**src/rtl/trdb_pkg.sv**
```systemverilog
// Shared types for the trace instruction filter.
package trdb_pkg;

  typedef enum logic [1:0] {
    DISABLED = 2'd0,
    ACTIVE   = 2'd1,
    OFF_REQ  = 2'd2
  } filter_state_e;

endpackage

```
**src/rtl/trdb_range_cmp.sv**
```systemverilog
// Combinational qualifier: address window (inclusive, unsigned) plus privilege mask.
module trdb_range_cmp #(
  parameter int XLEN = 32
) (
  input  logic            filter_en_i,
  input  logic [XLEN-1:0] iaddr_i,
  input  logic [XLEN-1:0] addr_lower_i,
  input  logic [XLEN-1:0] addr_upper_i,
  input  logic [1:0]      priv_lvl_i,
  input  logic [3:0]      priv_mask_i,
  output logic            match_o
);

  logic in_range;

  // lower > upper yields an empty window with no special casing.
  assign in_range = (iaddr_i >= addr_lower_i) && (iaddr_i <= addr_upper_i);
  assign match_o  = !filter_en_i || (in_range && priv_mask_i[priv_lvl_i]);

endmodule

```
**src/rtl/trdb_filter.sv**
```systemverilog
// Qualifies retired instructions, forwards matches through a register slice and
// requests trace-off after HOLDOFF consecutive non-matching retirements.
module trdb_filter
  import trdb_pkg::*;
#(
  parameter int XLEN    = 32,
  parameter int HOLDOFF = 4
) (
  input  logic            clk_i,
  input  logic            rst_ni,
  input  logic            trace_enable_i,
  input  logic            inst_valid_i,
  input  logic [XLEN-1:0] iaddr_i,
  input  logic [1:0]      priv_lvl_i,
  input  logic            filter_en_i,
  input  logic [XLEN-1:0] addr_lower_i,
  input  logic [XLEN-1:0] addr_upper_i,
  input  logic [3:0]      priv_mask_i,
  output logic            inst_valid_o,
  output logic [XLEN-1:0] iaddr_o,
  output logic            trace_req_off_o,
  output logic [1:0]      state_o
);

  localparam int                CNT_W    = $clog2(HOLDOFF + 1);
  localparam logic [CNT_W-1:0] CNT_MAX  = CNT_W'(HOLDOFF);
  localparam logic [CNT_W-1:0] CNT_LAST = CNT_W'(HOLDOFF - 1);

  filter_state_e   state_q, state_d;
  logic [CNT_W-1:0] cnt_q, cnt_d;
  logic            valid_q, valid_d;
  logic [XLEN-1:0] iaddr_q, iaddr_d;
  logic            match, hit, miss;

  trdb_range_cmp #(.XLEN(XLEN)) u_range_cmp (
    .filter_en_i  (filter_en_i),
    .iaddr_i      (iaddr_i),
    .addr_lower_i (addr_lower_i),
    .addr_upper_i (addr_upper_i),
    .priv_lvl_i   (priv_lvl_i),
    .priv_mask_i  (priv_mask_i),
    .match_o      (match)
  );

  assign hit  = inst_valid_i && match;
  assign miss = inst_valid_i && !match;

  // NOTE: every register, including the address slice, has a reset value so a
  // reset in OFF_REQ drops the request and all outputs immediately.
  always_ff @(posedge clk_i or negedge rst_ni) begin
    if (!rst_ni) begin
      state_q <= DISABLED;
    end else begin
      // NOTE: non-blocking so all flops sample pre-edge values together.
      state_q <= state_d;
    end
  end

  // A falling enable takes priority over the HOLDOFF-th mismatch.
  always_comb begin
    // NOTE: default first so no path leaves state_d unassigned (no latch).
    state_d = state_q;
    case (state_q)
      DISABLED: if (trace_enable_i) state_d = ACTIVE;
      ACTIVE: begin
        if (!trace_enable_i)                  state_d = DISABLED;
        else if (miss && (cnt_q == CNT_LAST)) state_d = OFF_REQ;
      end
      OFF_REQ:  if (!trace_enable_i) state_d = DISABLED;
      default:  state_d = DISABLED;
    endcase
  end

  always_comb begin
    cnt_d = cnt_q;
    if ((state_q == DISABLED) || !trace_enable_i) begin
      cnt_d = '0;
    end else if (hit) begin
      cnt_d = '0;
    end else if (miss && (state_q == ACTIVE) && (cnt_q != CNT_MAX)) begin
      cnt_d = cnt_q + CNT_W'(1);
    end
  end

  always_comb begin
    valid_d = inst_valid_i && trace_enable_i && match && (state_q != OFF_REQ);
    iaddr_d = inst_valid_i ? iaddr_i : iaddr_q;
  end

  always_ff @(posedge clk_i or negedge rst_ni) begin
    if (!rst_ni) begin
      cnt_q   <= '0;
      valid_q <= 1'b0;
      iaddr_q <= '0;
    end else begin
      cnt_q   <= cnt_d;
      valid_q <= valid_d;
      iaddr_q <= iaddr_d;
    end
  end

  always_comb begin
    inst_valid_o    = valid_q;
    iaddr_o         = iaddr_q;
    trace_req_off_o = (state_q == OFF_REQ);
    state_o         = state_q;
  end

endmodule

```
**config.mk**
```make
export PLATFORM = ihp-sg13g2
export DESIGN_NAME = trdb_filter
export DESIGN_NICKNAME = d
export VERILOG_FILES = /design/src/rtl/trdb_pkg.sv /design/src/rtl/trdb_range_cmp.sv /design/src/rtl/trdb_filter.sv
export SDC_FILE = /design/constraint.sdc
export NUM_CORES = 1
export LEC_CHECK = 0
export ABC_AREA = 1
export CAP_MARGIN = 30
export CORE_UTILIZATION = 38
export DETAILED_ROUTE_END_ITERATION = 7
export DONT_BUFFER_PORTS = 1
export PLACE_DENSITY = 0.52
export SETUP_SLACK_MARGIN = 0.4
export SYNTH_ARGS = -nofsm -noshare
export SYNTH_HDL_FRONTEND = slang
export SYNTH_SLANG_ARGS = --single-unit
```
**constraint.sdc**
```tcl
create_clock -name clk_i -period 5.3 [get_ports clk_i]
set_clock_uncertainty 0.15 [all_clocks]
set_input_delay 1.325 -clock clk_i [delete_from_list [all_inputs] [get_ports clk_i]]
set_output_delay 1.325 -clock clk_i [all_outputs]
set_load 0.05 [all_outputs]
```
After elaboration in Yosys (flattened, before gate mapping)
Index checks and enable logic that the tools add are counted. Widths: inputs -> output; s select.

Bits in registers: 38. Word-level logic and storage cells: 44.

Muxes and demuxes: 10. Magnitude comparators: 3. Equal/unequal tests: 8. Reductions and logical operators: 18. Add/subtract/negate cells: 1.

Operators by type and width (number): $ge 32x32->1 (1); $le 32x32->1 (1); $logic_and 1x1->1 (10); $mux 3 (3); $mux 2 (4); $ne 2x2->1 const B (3); $ne 3x3->1 const B (2); $pmux 2 s3 (1); $add 3x1->3 const B (1); $eq 3x2->1 const B (1); $logic_not 1->1 (3); $lt 2x3->1 const B (1); $reduce_and 3->1 (1); $reduce_bool 3->1 (1); $bmux 1 s2 (1); $eq 2x1->1 const B (1); $eq 2x2->1 const B (1); $logic_not 2->1 (1); $logic_or 1x1->1 (2); $mux 1 (1).

Longest topological paths before layout
Gate-level depths: netlist of run 1.

Word-level depth: 11. Gate-level depth with buffers: 23.

By module
From an unflattened synthesis of run 1, not the netlist that was laid out.

Cells, all modules: 413. Area, all modules: 5213.7 um2.

Modules (own cells, without submodules): trdb_filter (area each 2837.7 um2, cells an instance 116, sequential area each 1861.6 um2, instances 1); trdb_range_cmp (area each 2376.0 um2, cells an instance 297, sequential area each 0.0 um2, instances 1).

Worst setup path before layout of run 1
No wires, ideal clock.

Path type: input to register. Start: input port addr_upper_i[29]. End: register cnt_q[0]. Setup slack: 2.648 ns. Library setup time: 0.119 ns. Data required time: 5.031 ns. Arrival: 2.383 ns. Stages on the path: 17. Cells stage by stage: inv_2 > nor2_2 > nor3_2 > nand2_2 > nor2_2 > nand2_2 > nor2b_2 > nand2_2 > nor4_2 > nand4_1 > a21oi_2 > nand2_2 > nand3_1 > nor2b_2 > nand2_1 > nand2_1 > nor2_2.

Word-level cells in the longest chain between the ends: 9.

Ends and longest elaborated chain: from (decl) (line trdb_filter.sv:17) `input logic [XLEN-1:0] addr_upper_i,`; $le 32x32->1 * (line trdb_range_cmp.sv:17) `assign in_range = (iaddr_i >= addr_lower_i) && (iaddr_i <= addr_upper_i);`; $logic_and 1x1->1 * (line trdb_range_cmp.sv:17); $logic_and 1x1->1 * (line trdb_range_cmp.sv:18) `assign match_o = !filter_en_i || (in_range && priv_mask_i[priv_lvl_i]);`; $logic_or 1x1->1 * (line trdb_range_cmp.sv:18); $logic_not 1->1 (line trdb_filter.sv:46) `assign miss = inst_valid_i && !match;`; $logic_and 1x1->1 (line trdb_filter.sv:46); $logic_and 1x1->1 (2 in series) (line trdb_filter.sv:80) `end else if (miss && (state_q == ACTIVE) && (cnt_q != CNT_MAX)) begin`; $reduce_bool 3->1 (no line); to (signal assigned) (line trdb_filter.sv:96) `cnt_q <= cnt_d;`; to (decl) (line trdb_filter.sv:30) `logic [CNT_W-1:0] cnt_q, cnt_d;`.

Mark *: on every way between the ends. The rest lies on a longest branch, timed or not. A chain may end at the register's enable or synchronous reset.

Worst setup path after layout of run 1
Start: input port addr_upper_i[19]. End: register cnt_q[0].

The elaborated chain is that of the path after synthesis.

==> results of run 1 <==
[layout make-up]
type | count | area [um^2] | area share
multi-input combinational | 295 | 2736 | 0.5202
sequential | 38 | 1862 | 0.3539
inverter | 92 | 520.7 | 0.09900
clock buffer | 9 | 130.6 | 0.02484
clock inverter | 2 | 10.89 | 0.002070
[final timing paths]
kind                                     to  slack, ps  cells after the start
worst max-delay path               cnt_q[0]       2670                     14
worst min-delay path               cnt_q[1]        160                      2
worst max register to register     cnt_q[0]       4010                      7
worst min register to register     cnt_q[1]        160                      2
max in group asynchronous       iaddr_o[28]       3930                      0
min in group asynchronous       iaddr_o[14]       1040                      0
[critical path: stages]
cell     delay (ps)
inv_2            20
nand2_1          30
o21ai_1          60
nor4_1          180
nand3_1         180
nor4_2          170
nand4_1         170
a21oi_2         110
nand2_2          80
nand3_1          70
nor2b_2          60
nand2_1          40
nand2_1          60
nor2_2           50
[metal layers]
metal,routed length [um],global-route usage,up-vias
Metal5,0,0,-
Metal4,108,0,0
Metal3,5620,0.1201,30
Metal2,6666,0.1772,1181
Metal1,-,-,1432
[synth_stat cells]
cell type / n / share of area
nor4_1: 4 / 0.0084
a21o_1: 1 / 0.0025
nor2_2: 4 / 0.0084
nor3_1: 13 / 0.023
inv_1: 83 / 0.088
a221oi_1: 2 / 0.0056
nand2_1: 58 / 0.082
xnor2_1: 2 / 0.0056
a21oi_2: 2 / 0.0056
nor3_2: 3 / 0.0095
nand2b_1: 7 / 0.012
and3_1: 1 / 0.0025
a21oi_1: 33 / 0.058
and4_1: 2 / 0.0056
nor2b_2: 2 / 0.0049
nor4_2: 2 / 0.0084
nor2_1: 69 / 0.097
nor2b_1: 5 / 0.0088
nand3b_1: 4 / 0.0098
inv_2: 8 / 0.011
buf_1: 6 / 0.0084
inv_4: 1 / 0.0021
a22oi_1: 27 / 0.057
nand3_1: 11 / 0.019
nand2_2: 5 / 0.011
mux2_1: 10 / 0.035
nand4_1: 4 / 0.0084
o21ai_1: 24 / 0.042
dfrbpq_1: 38 / 0.36
[flip-flops by register name, indices dropped and copies added (netlist names)]
| register | count |
|---|---|
| iaddr_o | 32 |
| cnt_q | 3 |
| state_o | 2 |
| inst_valid_o | 1 |
[where the power goes]
group          switching, W  internal [W]
clock network     0.0000713     0.0000634
logic             0.0000396     0.0000313
registers         0.0000490      0.000404
total              0.000160      0.000499
[stage by stage]
step,setup slack (ps),utilization,cell area (um^2)
floorplan,2648,-,5162
global placement,2452,0.3886,5118
detailed placement,2416,0.3886,5118
CTS,2657,0.3993,5260
global route,2522,0.3993,5260
finish,2668,0.3993,5260
[logic make-up (layout without fill, tap and decap cells)]
group | count (synthesis) | count (layout) | synth area share
simple gates | 194 | 194 | 0.3185
buf+inv | 98 | 103 | 0.1093
flops | 38 | 38 | 0.3607
mux | 10 | 10 | 0.03516
compound gates | 89 | 89 | 0.1707
xor+xnor | 2 | 2 | 0.005625
==> impl_results.md, run 1 <==
- N_taps: 0
- Worst min-delay path category: flip-flop to flip-flop
- Cell variety after synth: 29
- I/O pin total: approximately 140
- Hold Crit Start: cnt_q[1]
- Post-CTS sizing: 0
- Area Growth Syn to Fin: 1.898%
- All-Layer GR Usage: 0.07268
- Critical path class: input port to flip-flop
- Post-Route WL: ~12000 um
- Antenna violations before repair: 0
- Register bit total from synthesis: 38
- Root buffer cell: buf_4
- CTS clk-pin slew, worst paths: approximately 40 ps
- Synth warnings: 1
- CP Launch Point: addr_upper_i[19]
- Clk sink count: 38
- Outcome: finished, final reports clean
- Max-fanout violation count: 0
- Most frequent cells in the layout: inv_1, nor2_1, nand2_1
- Fillers: 868
- Share of cells above drive strength 1: 0.08257
- Worst Path Required: around 5300 ps
- Critical Path Source Type: input port
- Placed wire-length estimate: 10120 um
- Critical path peak fanout: 4
- Max-cap viol count: 0
- Drt first pass iters: 4
- Clk Latency, worst-skew pair: approximately 220 ps
- VDD IR-drop max: around 0.00096 V
- Syn Inst Count: between 400 and 500
- Fmax: 380.0 MHz
- Post-layout minimum cycle time: 2632 ps
- Syn nets: ~540
- Worst-margin pin slew: roughly 440 ps
- Via count: 2643
- LEAKAGE: a little over 500 nW
- DP Cell Count: roughly 430
- CP Capture Type: flip-flop
- Wire length per cell: between 20 and 30 um
- Row count: 30
- DRT iter0 DRCs: ~110
- IO Port Bufs: 0
- Largest net degree at the start of global routing: 59
- Synth Area per Inst: 11.98 um^2
- Hold Buf Count CTS: 0
- Power per cell area: 125.3 mW/mm^2
- Global-route wire length before repair: roughly 19000 um
- Gpl congestion: between 0.5 and 0.6
- Die X: 151.6 um
- Num CTS Buffers: 9
- DRC: 0
- Post-CTS Repair Setup Buffers: 0
- Final setup viols: 0
- Total power draw: ~0.00066 W
- Final hold vios: 0
- Setup repair after global routing missed its margin: false
- Vias in the first global route: approximately 2700
- Final Net Count: around 540
- H-tree Lvls: 3
- Arr. time, crit path: 2590 ps
- Seq/Total Area, Yosys: 0.3607
- Clock tree buffer depth: 2
- Fin Setup TNS: 0 ps
- Number of diodes: 0
- Min Hold Slack: approximately 160 ps
- Final std cells w/o fill: approximately 440
- Worst R2R Start: state_o[1]
- Initial Utilization: 0.3919
- Antenna-violating nets left: 0
- Commonest non-fill, non-tap cell in the layout: inv_1
- DIE AREA: 0.02297 mm^2
- Synth Cell Area: approximately 0.0052 mm^2
- Final period utilization: 0.4966
- Final Slew Violations: 0
- Core area: 0.01317 mm^2
- Drt via density: ~6
- Relative slew slack: 0.8239
- Final global-route overflow total: 0
- CTS tree: done
- Die height: around 150 um
Power figures use the tool's default switching activity.
==> run 2: changes to the inputs <==
--- a/config.mk
+++ b/config.mk
@@ -10,7 +10,7 @@
 export CORE_UTILIZATION = 38
 export DETAILED_ROUTE_END_ITERATION = 7
 export DONT_BUFFER_PORTS = 1
-export PLACE_DENSITY = 0.52
+export PLACE_DENSITY = 0.54
 export SETUP_SLACK_MARGIN = 0.4
 export SYNTH_ARGS = -nofsm -noshare
 export SYNTH_HDL_FRONTEND = slang
==> constraint.sdc (replaced) <==
create_clock -name clk_i -period 2.2 [get_ports clk_i]
set_clock_uncertainty 0.15 [all_clocks]
set_input_delay 0.55 -clock clk_i [delete_from_list [all_inputs] [get_ports clk_i]]
set_output_delay 0.55 -clock clk_i [all_outputs]
set_load 0.05 [all_outputs]
==> run 2 against run 1 <==
Against the previous run:
- critical path depth is 5 higher
- sequential share of layout area is 1.0 points lower
- die area stayed put
- design area is 3.0% higher
- non-clock buffer count is 12 higher
- power is 140% higher
- via count is 3.4% higher
- flip-flop and latch count stayed put
- critical path type unchanged
- largest cell class unchanged
==> impl_results.md, run 2 (synthesis gave the netlist of run 1 again) <==
- Outcome: finished, final reports clean (unchanged)
- Commonest non-fill, non-tap cell in the layout: inv_1 (unchanged)
- Row count: 30 (unchanged)
- I/O pin total: 143 (unchanged)
- Final hold vios: 0 (unchanged)
- Final Net Count: 555 (was 543)
- Max-cap viol count: 0 (unchanged)
- Max-fanout violation count: 0 (unchanged)
- Via count: 2732 (was 2643)
- Drt via density: 6.098 (was 6.062)
- Largest register FFs: 32 (unchanged)
- Power per cell area: 293.0 mW/mm^2 (was 125.3 mW/mm^2)
- Root buffer cell: buf_4 (unchanged)
- Clk Latency, worst-skew pair: 230 ps (was 220 ps)
- Gr busiest metal: Metal2 (unchanged)
- Wire length per cell: 27.50 um (was 28.43 um)
- Slowest cell on crit path: nor4_2 (was nor4_1)
- Setup repair after global routing missed its margin: true (was false)
- Global-route wire length before repair: 18900 um (was 18520 um)
- N_taps: 0 (unchanged)
- Arr. time, crit path: 1940 ps (was 2590 ps)
- Critical path peak fanout: 4 (unchanged)
- Fmax: roughly 500 MHz
- Worst min-delay path category: flip-flop to flip-flop (unchanged)
- Number of diodes: 0 (unchanged)
- Final Slew Violations: 0 (unchanged)
- Drt first pass iters: 4 (unchanged)
- Relative slew slack: 0.8617 (was 0.8239)
- Metal3 usage: 0.1132 (was 0.1201)
- Num CTS Buffers: 9 (unchanged)
- Critical path class: input port to flip-flop (unchanged)
- Area Growth Syn to Fin: 4.956% (was 1.898%)
- Most used cell along the critical path: nand2_2 (was nand2_1)
- Antenna violations before repair: 0 (unchanged)
- Critical Path Source Type: input port (unchanged)
- Share of cells above drive strength 1: 0.09821 (was 0.08257)
- Final period utilization: 0.9008
- Worst Path Required: 2160 ps (was 5260 ps)
- Worst-margin pin slew: 346.9 ps (was 441.5 ps)
- Placed wire-length estimate: 10210 um (was 10120 um)
- Initial Utilization: 0.3919 (unchanged)
- DRT iter0 DRCs: 157 (was 105)
- Most frequent cells in the layout: inv_1, nor2_1, nand2_1 (unchanged)
- Total power draw: 0.001588 W (was 0.0006591 W)
- DIE AREA: 0.02297 mm^2 (unchanged)
- Metal2 Use GR: 0.1869 (was 0.1772)
- Hold Buf Count CTS: 0 (unchanged)
- DRC: 0 (unchanged)
- Die height: 151.6 um (unchanged)
- Die X: 151.6 um (unchanged)
- CP Capture Type: flip-flop (unchanged)
- Final setup viols: 0 (unchanged)
- Clk sink count: 38 (unchanged)
- CTS tree: done (unchanged)
- Largest net degree at the start of global routing: 59 (unchanged)
- Gpl congestion: 0.5628 (was 0.5519)
- All-Layer GR Usage: 0.07281 (was 0.07268)
- Global Route Metal4 Usage: 0 (unchanged)
- CP Cell Sequence: inv_8 > nor2_2 > nor3_2 > nand2_2 > nor2_2 > nand2_2 > nor2b_2 > nand2_2 > nor4_2 > buf_2 > nand2_2 > nand2_2 > a21oi_2 > nand2_2 > nand3_1 > nor2b_2 > nand2_1 > nand2_1 > nor2_2 (was inv_2 > nand2_1 > o21ai_1 > nor4_1 > nand3_1 > nor4_2 > nand4_1 > a21oi_2 > nand2_2 > nand3_1 > nor2b_2 > nand2_1 > nand2_1 > nor2_2)
- Core area: 0.01317 mm^2 (unchanged)
- H-tree Lvls: 3 (unchanged)
- CTS clk-pin slew, worst paths: 40 ps (about the same)
- VDD IR-drop max: 0.002307 V (was 0.0009641 V)
- Fillers: 867 (was 868)
- Post-Route WL: 12320 um (was 12400 um)
- Clock tree buffer depth: 2 (unchanged)
- Fin Setup TNS: 0 ps (unchanged)
- Final global-route overflow total: 0 (unchanged)
- Post-layout minimum cycle time: 1982 ps
- IO Port Bufs: 0 (unchanged)
- Max stage delay on crit path: 210 ps (was 180 ps)
- Vias in the first global route: 2772 (was 2703)
- LEAKAGE: 497.3 nW (was 507.2 nW)
- Antenna-violating nets left: 0 (unchanged)
## run 2: layer usage
| metal | vias to the layer above | wire [um] |
|---|---|---|
| Metal3 | 51 | 5241 |
| Metal5 | - | 8 |
| Metal1 | 1461 | - |
| Metal4 | 3 | 220 |
| Metal2 | 1217 | 6849 |
## run 2: final timing paths
path,slack [ps],depth (start not counted),startpoint,to
setup / recovery,220,19,addr_upper_i[30],cnt_q[0]
hold / removal,160,2,cnt_q[1],cnt_q[1]
setup reg to reg,920,6,state_o[1],cnt_q[2]
hold reg to reg,160,2,cnt_q[1],cnt_q[1]
max in group asynchronous,1590,0,rst_ni,iaddr_o[0]
min in group asynchronous,270,0,rst_ni,cnt_q[1]
## run 2: cell type report
cell class | instances | area (um^2) | area share
multi-input combinational | 295 | 2772 | 0.5117
sequential | 38 | 1862 | 0.3436
inverter | 92 | 553.4 | 0.1021
clock buffer | 9 | 130.6 | 0.02411
timing repair buffer | 12 | 88.91 | 0.01641
clock inverter | 2 | 10.89 | 0.002009
## run 2: critical path: cells and delay by family
| family | cells | cell delay, ps |
|---|---|---|
| AOI/OAI and AO/OA | 1 | 60 |
| and+or+nand+nor | 16 | 1200 |
| buffers and inverters | 2 | 150 |
## run 2: through the flow
stage / util / area (um^2) / hold WS (ps) / instances / setup WS (ps)
4_1_cts: 0.4076 / 5369 / 162.9 / 445 / 270.4
2_1_floorplan: - / 5191 / 135.9 / 431 / 336.2
6_report: 0.4113 / 5418 / 160.8 / 448 / 218.2
3_5_place_dp: 0.3908 / 5147 / 151.6 / 425 / 1.777
3_3_place_gp: 0.3908 / 5147 / 156.1 / 425 / 3.975
5_1_grt: 0.4113 / 5418 / 188.5 / 448 / 102.8
## run 2: timing repair
| action | CTS | global route |
|---|---|---|
| setup endpoints to repair | 7 | 7 |
| resized for setup | 3 | 5 |
| endpoints found under the hold margin | 0 | 0 |
| pin swaps | 5 | 3 |
| setup buffers | 9 | 3 |
## run 2: where the power goes
group | total (W) | switching (W) | internal [W]
combinational | 0.000181 | 0.000100 | 0.0000812
clock | 0.000316 | 0.000163 | 0.000153
sequential | 0.00109 | 0.000117 | 0.000973
==> run 3: changes to the inputs <==
--- a/config.mk
+++ b/config.mk
@@ -10,6 +10,7 @@
 export CORE_UTILIZATION = 38
 export DETAILED_ROUTE_END_ITERATION = 7
 export DONT_BUFFER_PORTS = 1
+export GPL_TIMING_DRIVEN = 0
 export PLACE_DENSITY = 0.54
 export SETUP_SLACK_MARGIN = 0.4
 export SYNTH_ARGS = -nofsm -noshare
==> run 3 against run 2 <==
Against the previous run:
- power up 1.0%
- clock-buffer cell count is the same
- non-clock buffer count up 18
- first-iteration DRC count down 18%
- sequential share of layout area is 0.89 points lower
- critical path depth fell by 6
==> impl_results.md, run 3 (synthesis gave the netlist of run 1 again) <==
- Outcome: finished, final reports clean (unchanged)
- Worst min-delay path category: flip-flop to flip-flop (unchanged)
- Fillers: 858 (was 867)
- DRT iter0 DRCs: 129 (was 157)
- Switching Share: 0.2434 (was 0.2393)
- Antenna violations before repair: 0 (unchanged)
- CP Cell Sequence: inv_8 > a22oi_1 > nand2_1 > nor3_2 > nand3_1 > nor4_2 > nand4_1 > a21oi_2 > nand2_2 > buf_1 > nand4_1 > nand3_1 > nand2_1 (was inv_8 > nor2_2 > nor3_2 > nand2_2 > nor2_2 > nand2_2 > nor2b_2 > nand2_2 > nor4_2 > buf_2 > nand2_2 > nand2_2 > a21oi_2 > nand2_2 > nand3_1 > nor2b_2 > nand2_1 > nand2_1 > nor2_2)
- Most frequent cells in the layout: inv_1, nor2_1, nand2_1 (unchanged)
- Clock tree buffer depth: 2 (unchanged)
- Final core utilization: 0.4222 (was 0.4113)
- CTS clk-pin slew, worst paths: 40 ps (about the same)
- Commonest non-fill, non-tap cell in the layout: inv_1 (unchanged)
- Post-layout minimum cycle time: 2025 ps (was 1982 ps)
- Final setup viols: 0 (unchanged)
- Max stage delay on crit path: 250 ps (was 210 ps)
- Clk pwr share: 0.195 (was 0.199)
- Total power draw: 0.001604 W (was 0.001588 W)
- Largest register FFs: 32 (unchanged)
- Slowest cell on crit path: nand4_1 (was nor4_2)
- Post-route cell area: 0.005561 mm^2 (was 0.005418 mm^2)
- Max-fanout violation count: 0 (unchanged)
- Fmax: 493.8 MHz (was 504.6 MHz)
- Worst path buffer plus inverter count: 2 (unchanged)
- Final hold vios: 0 (unchanged)
- Relative slew slack: 0.8160 (was 0.8617)
- Wire length per cell: 27.56 um (was 27.50 um)
- Fin Setup TNS: 0 ps (unchanged)
- NetSw: 0.0003903 W (was 0.0003799 W)
- Critical Path Source Type: input port (unchanged)
- VDD IR-drop max: 0.003669 V (was 0.002307 V)
- IO Port Bufs: 0 (unchanged)
- Via count: 2719 (was 2732)
- Share of cells above drive strength 1: 0.09871 (was 0.09821)
- LEAKAGE: 490.7 nW (was 497.3 nW)
- All-Layer GR Usage: 0.07567 (was 0.07281)
- Final std cells w/o fill: 466 (was 448)
- Area Growth Syn to Fin: 7.733% (was 4.956%)
- Final Net Count: 573 (was 555)
- Root buffer cell: buf_4 (unchanged)
- Final global-route overflow total: 0 (unchanged)
- Num CTS Buffers: 9 (unchanged)
- Post-Route WL: 12840 um (was 12320 um)
- CTS tree: done (unchanged)
- DIE AREA: 0.02297 mm^2 (unchanged)
- Worst-margin pin slew: 461.4 ps (was 346.9 ps)
- Final period utilization: 0.9205 (was 0.9008)
- Reg power frac: 0.681 (was 0.687)
- DP Cell Count: 437 (was 425)
- Global-route wire length before repair: 19430 um (was 18900 um)
- N_taps: 0 (unchanged)
- Drt via density: 5.835 (was 6.098)
- CP Capture Type: flip-flop (unchanged)
- Cell family with most CP delay: simple AND/OR/NAND/NOR gates (unchanged)
- Max-cap viol count: 0 (unchanged)
- Power per cell area: 288.4 mW/mm^2 (was 293.0 mW/mm^2)
- Gate power share: 0.124 (was 0.114)
- Number of diodes: 0 (unchanged)
- Clk Latency, worst-skew pair: 230 ps (about the same)
- DRC: 0 (unchanged)
- Die height: 151.6 um (unchanged)
- Final Slew Violations: 0 (unchanged)
- Hold Buf Count CTS: 0 (unchanged)
- Gpl congestion: 0.5479 (was 0.5628)
- Placed cell areas: 0.005235 mm^2 (was 0.005147 mm^2)
- Largest net degree at the start of global routing: 39 (was 59)
- Initial Utilization: 0.3919 (unchanged)
- Arr. time, crit path: 1990 ps (was 1940 ps)
- I/O pin total: 143 (unchanged)
- Setup repair after global routing missed its margin: true (unchanged)
- Drt first pass iters: 4 (unchanged)
- H-tree Lvls: 3 (unchanged)
- Internal power: 0.001213 W (was 0.001207 W)
- Row count: 30 (unchanged)
- Critical path class: input port to flip-flop (unchanged)
- Vias in the first global route: 2712 (was 2772)
- Die X: 151.6 um (unchanged)
- Placed wire-length estimate: 10790 um (was 10210 um)
- Worst Path Required: 2170 ps (was 2160 ps)
- Clk sink count: 38 (unchanged)
- Antenna-violating nets left: 0 (unchanged)
- Core area: 0.01317 mm^2 (unchanged)
- Critical path peak fanout: 3 (was 4)
- Multi-input gate area: 0.002771 mm^2 (was 0.002772 mm^2)
- Register area: 0.001862 mm^2 (unchanged)
-- run 3: path summary, 6_finish.rpt --
check                                   to  slack (ps)        startpoint  depth (start not counted)
worst max-delay path              cnt_q[2]         170  addr_upper_i[23]                         13
worst min-delay path              cnt_q[1]         170          cnt_q[1]                          2
worst max register to register    cnt_q[2]         980        state_o[1]                          6
worst min register to register    cnt_q[1]         170          cnt_q[1]                          2
max in group asynchronous       iaddr_o[1]        1600            rst_ni                          0
min in group asynchronous       state_o[1]         270            rst_ni                          0
-- run 3: power groups by stage --
stage	Combinational (W)	Sequential [W]	Clock, W
after global placement	0.000180	0.00110	0
after CTS	0.000196	0.00109	0.000326
final	0.000199	0.00109	0.000313
after global routing	0.000228	0.00110	0.000354
after detailed placement	0.000188	0.00110	0
after floorplan	0.000151	0.00109	0
-- run 3: routing by layer --
metal	routed length (um)	share of wire	GRT usage	vias to the layer above
Metal5	0	0	0	-
Metal4	317	0.025	0	0
Metal3	5410	0.42	0.1128	65
Metal2	7114	0.55	0.2007	1155
Metal1	-	-	-	1499
-- run 3: layout make-up --
type	instances	area share
plain buffers	6	0.007830
clock buffers	9	0.02349
clock inverters	2	0.001958
inverters	92	0.1018
multi-input cells	295	0.4982
flip-flops and latches	38	0.3347
repair buffers	24	0.03197
-- run 3: through the flow --
stage,hold slack (ps),setup slack (ps)
after floorplan,135.9,336.2
after global placement,149.5,-41.54
after detailed placement,156.7,-55.84
after CTS,172.7,241.7
after global routing,183.9,42.21
final,168.9,175.0
-- run 3: timing repair --
item / CTS / global route
setup buffers: 14 / 4
pin swaps: 10 / 15
endpoints found under the setup margin: 7 / 7
gates resized for setup: 4 / 8
-- run 3: worst min-delay path, stage by stage (launching register included) --
cell and delay, ps:
dfrbpq_1 190, nand3_1 50, nand2_1 40
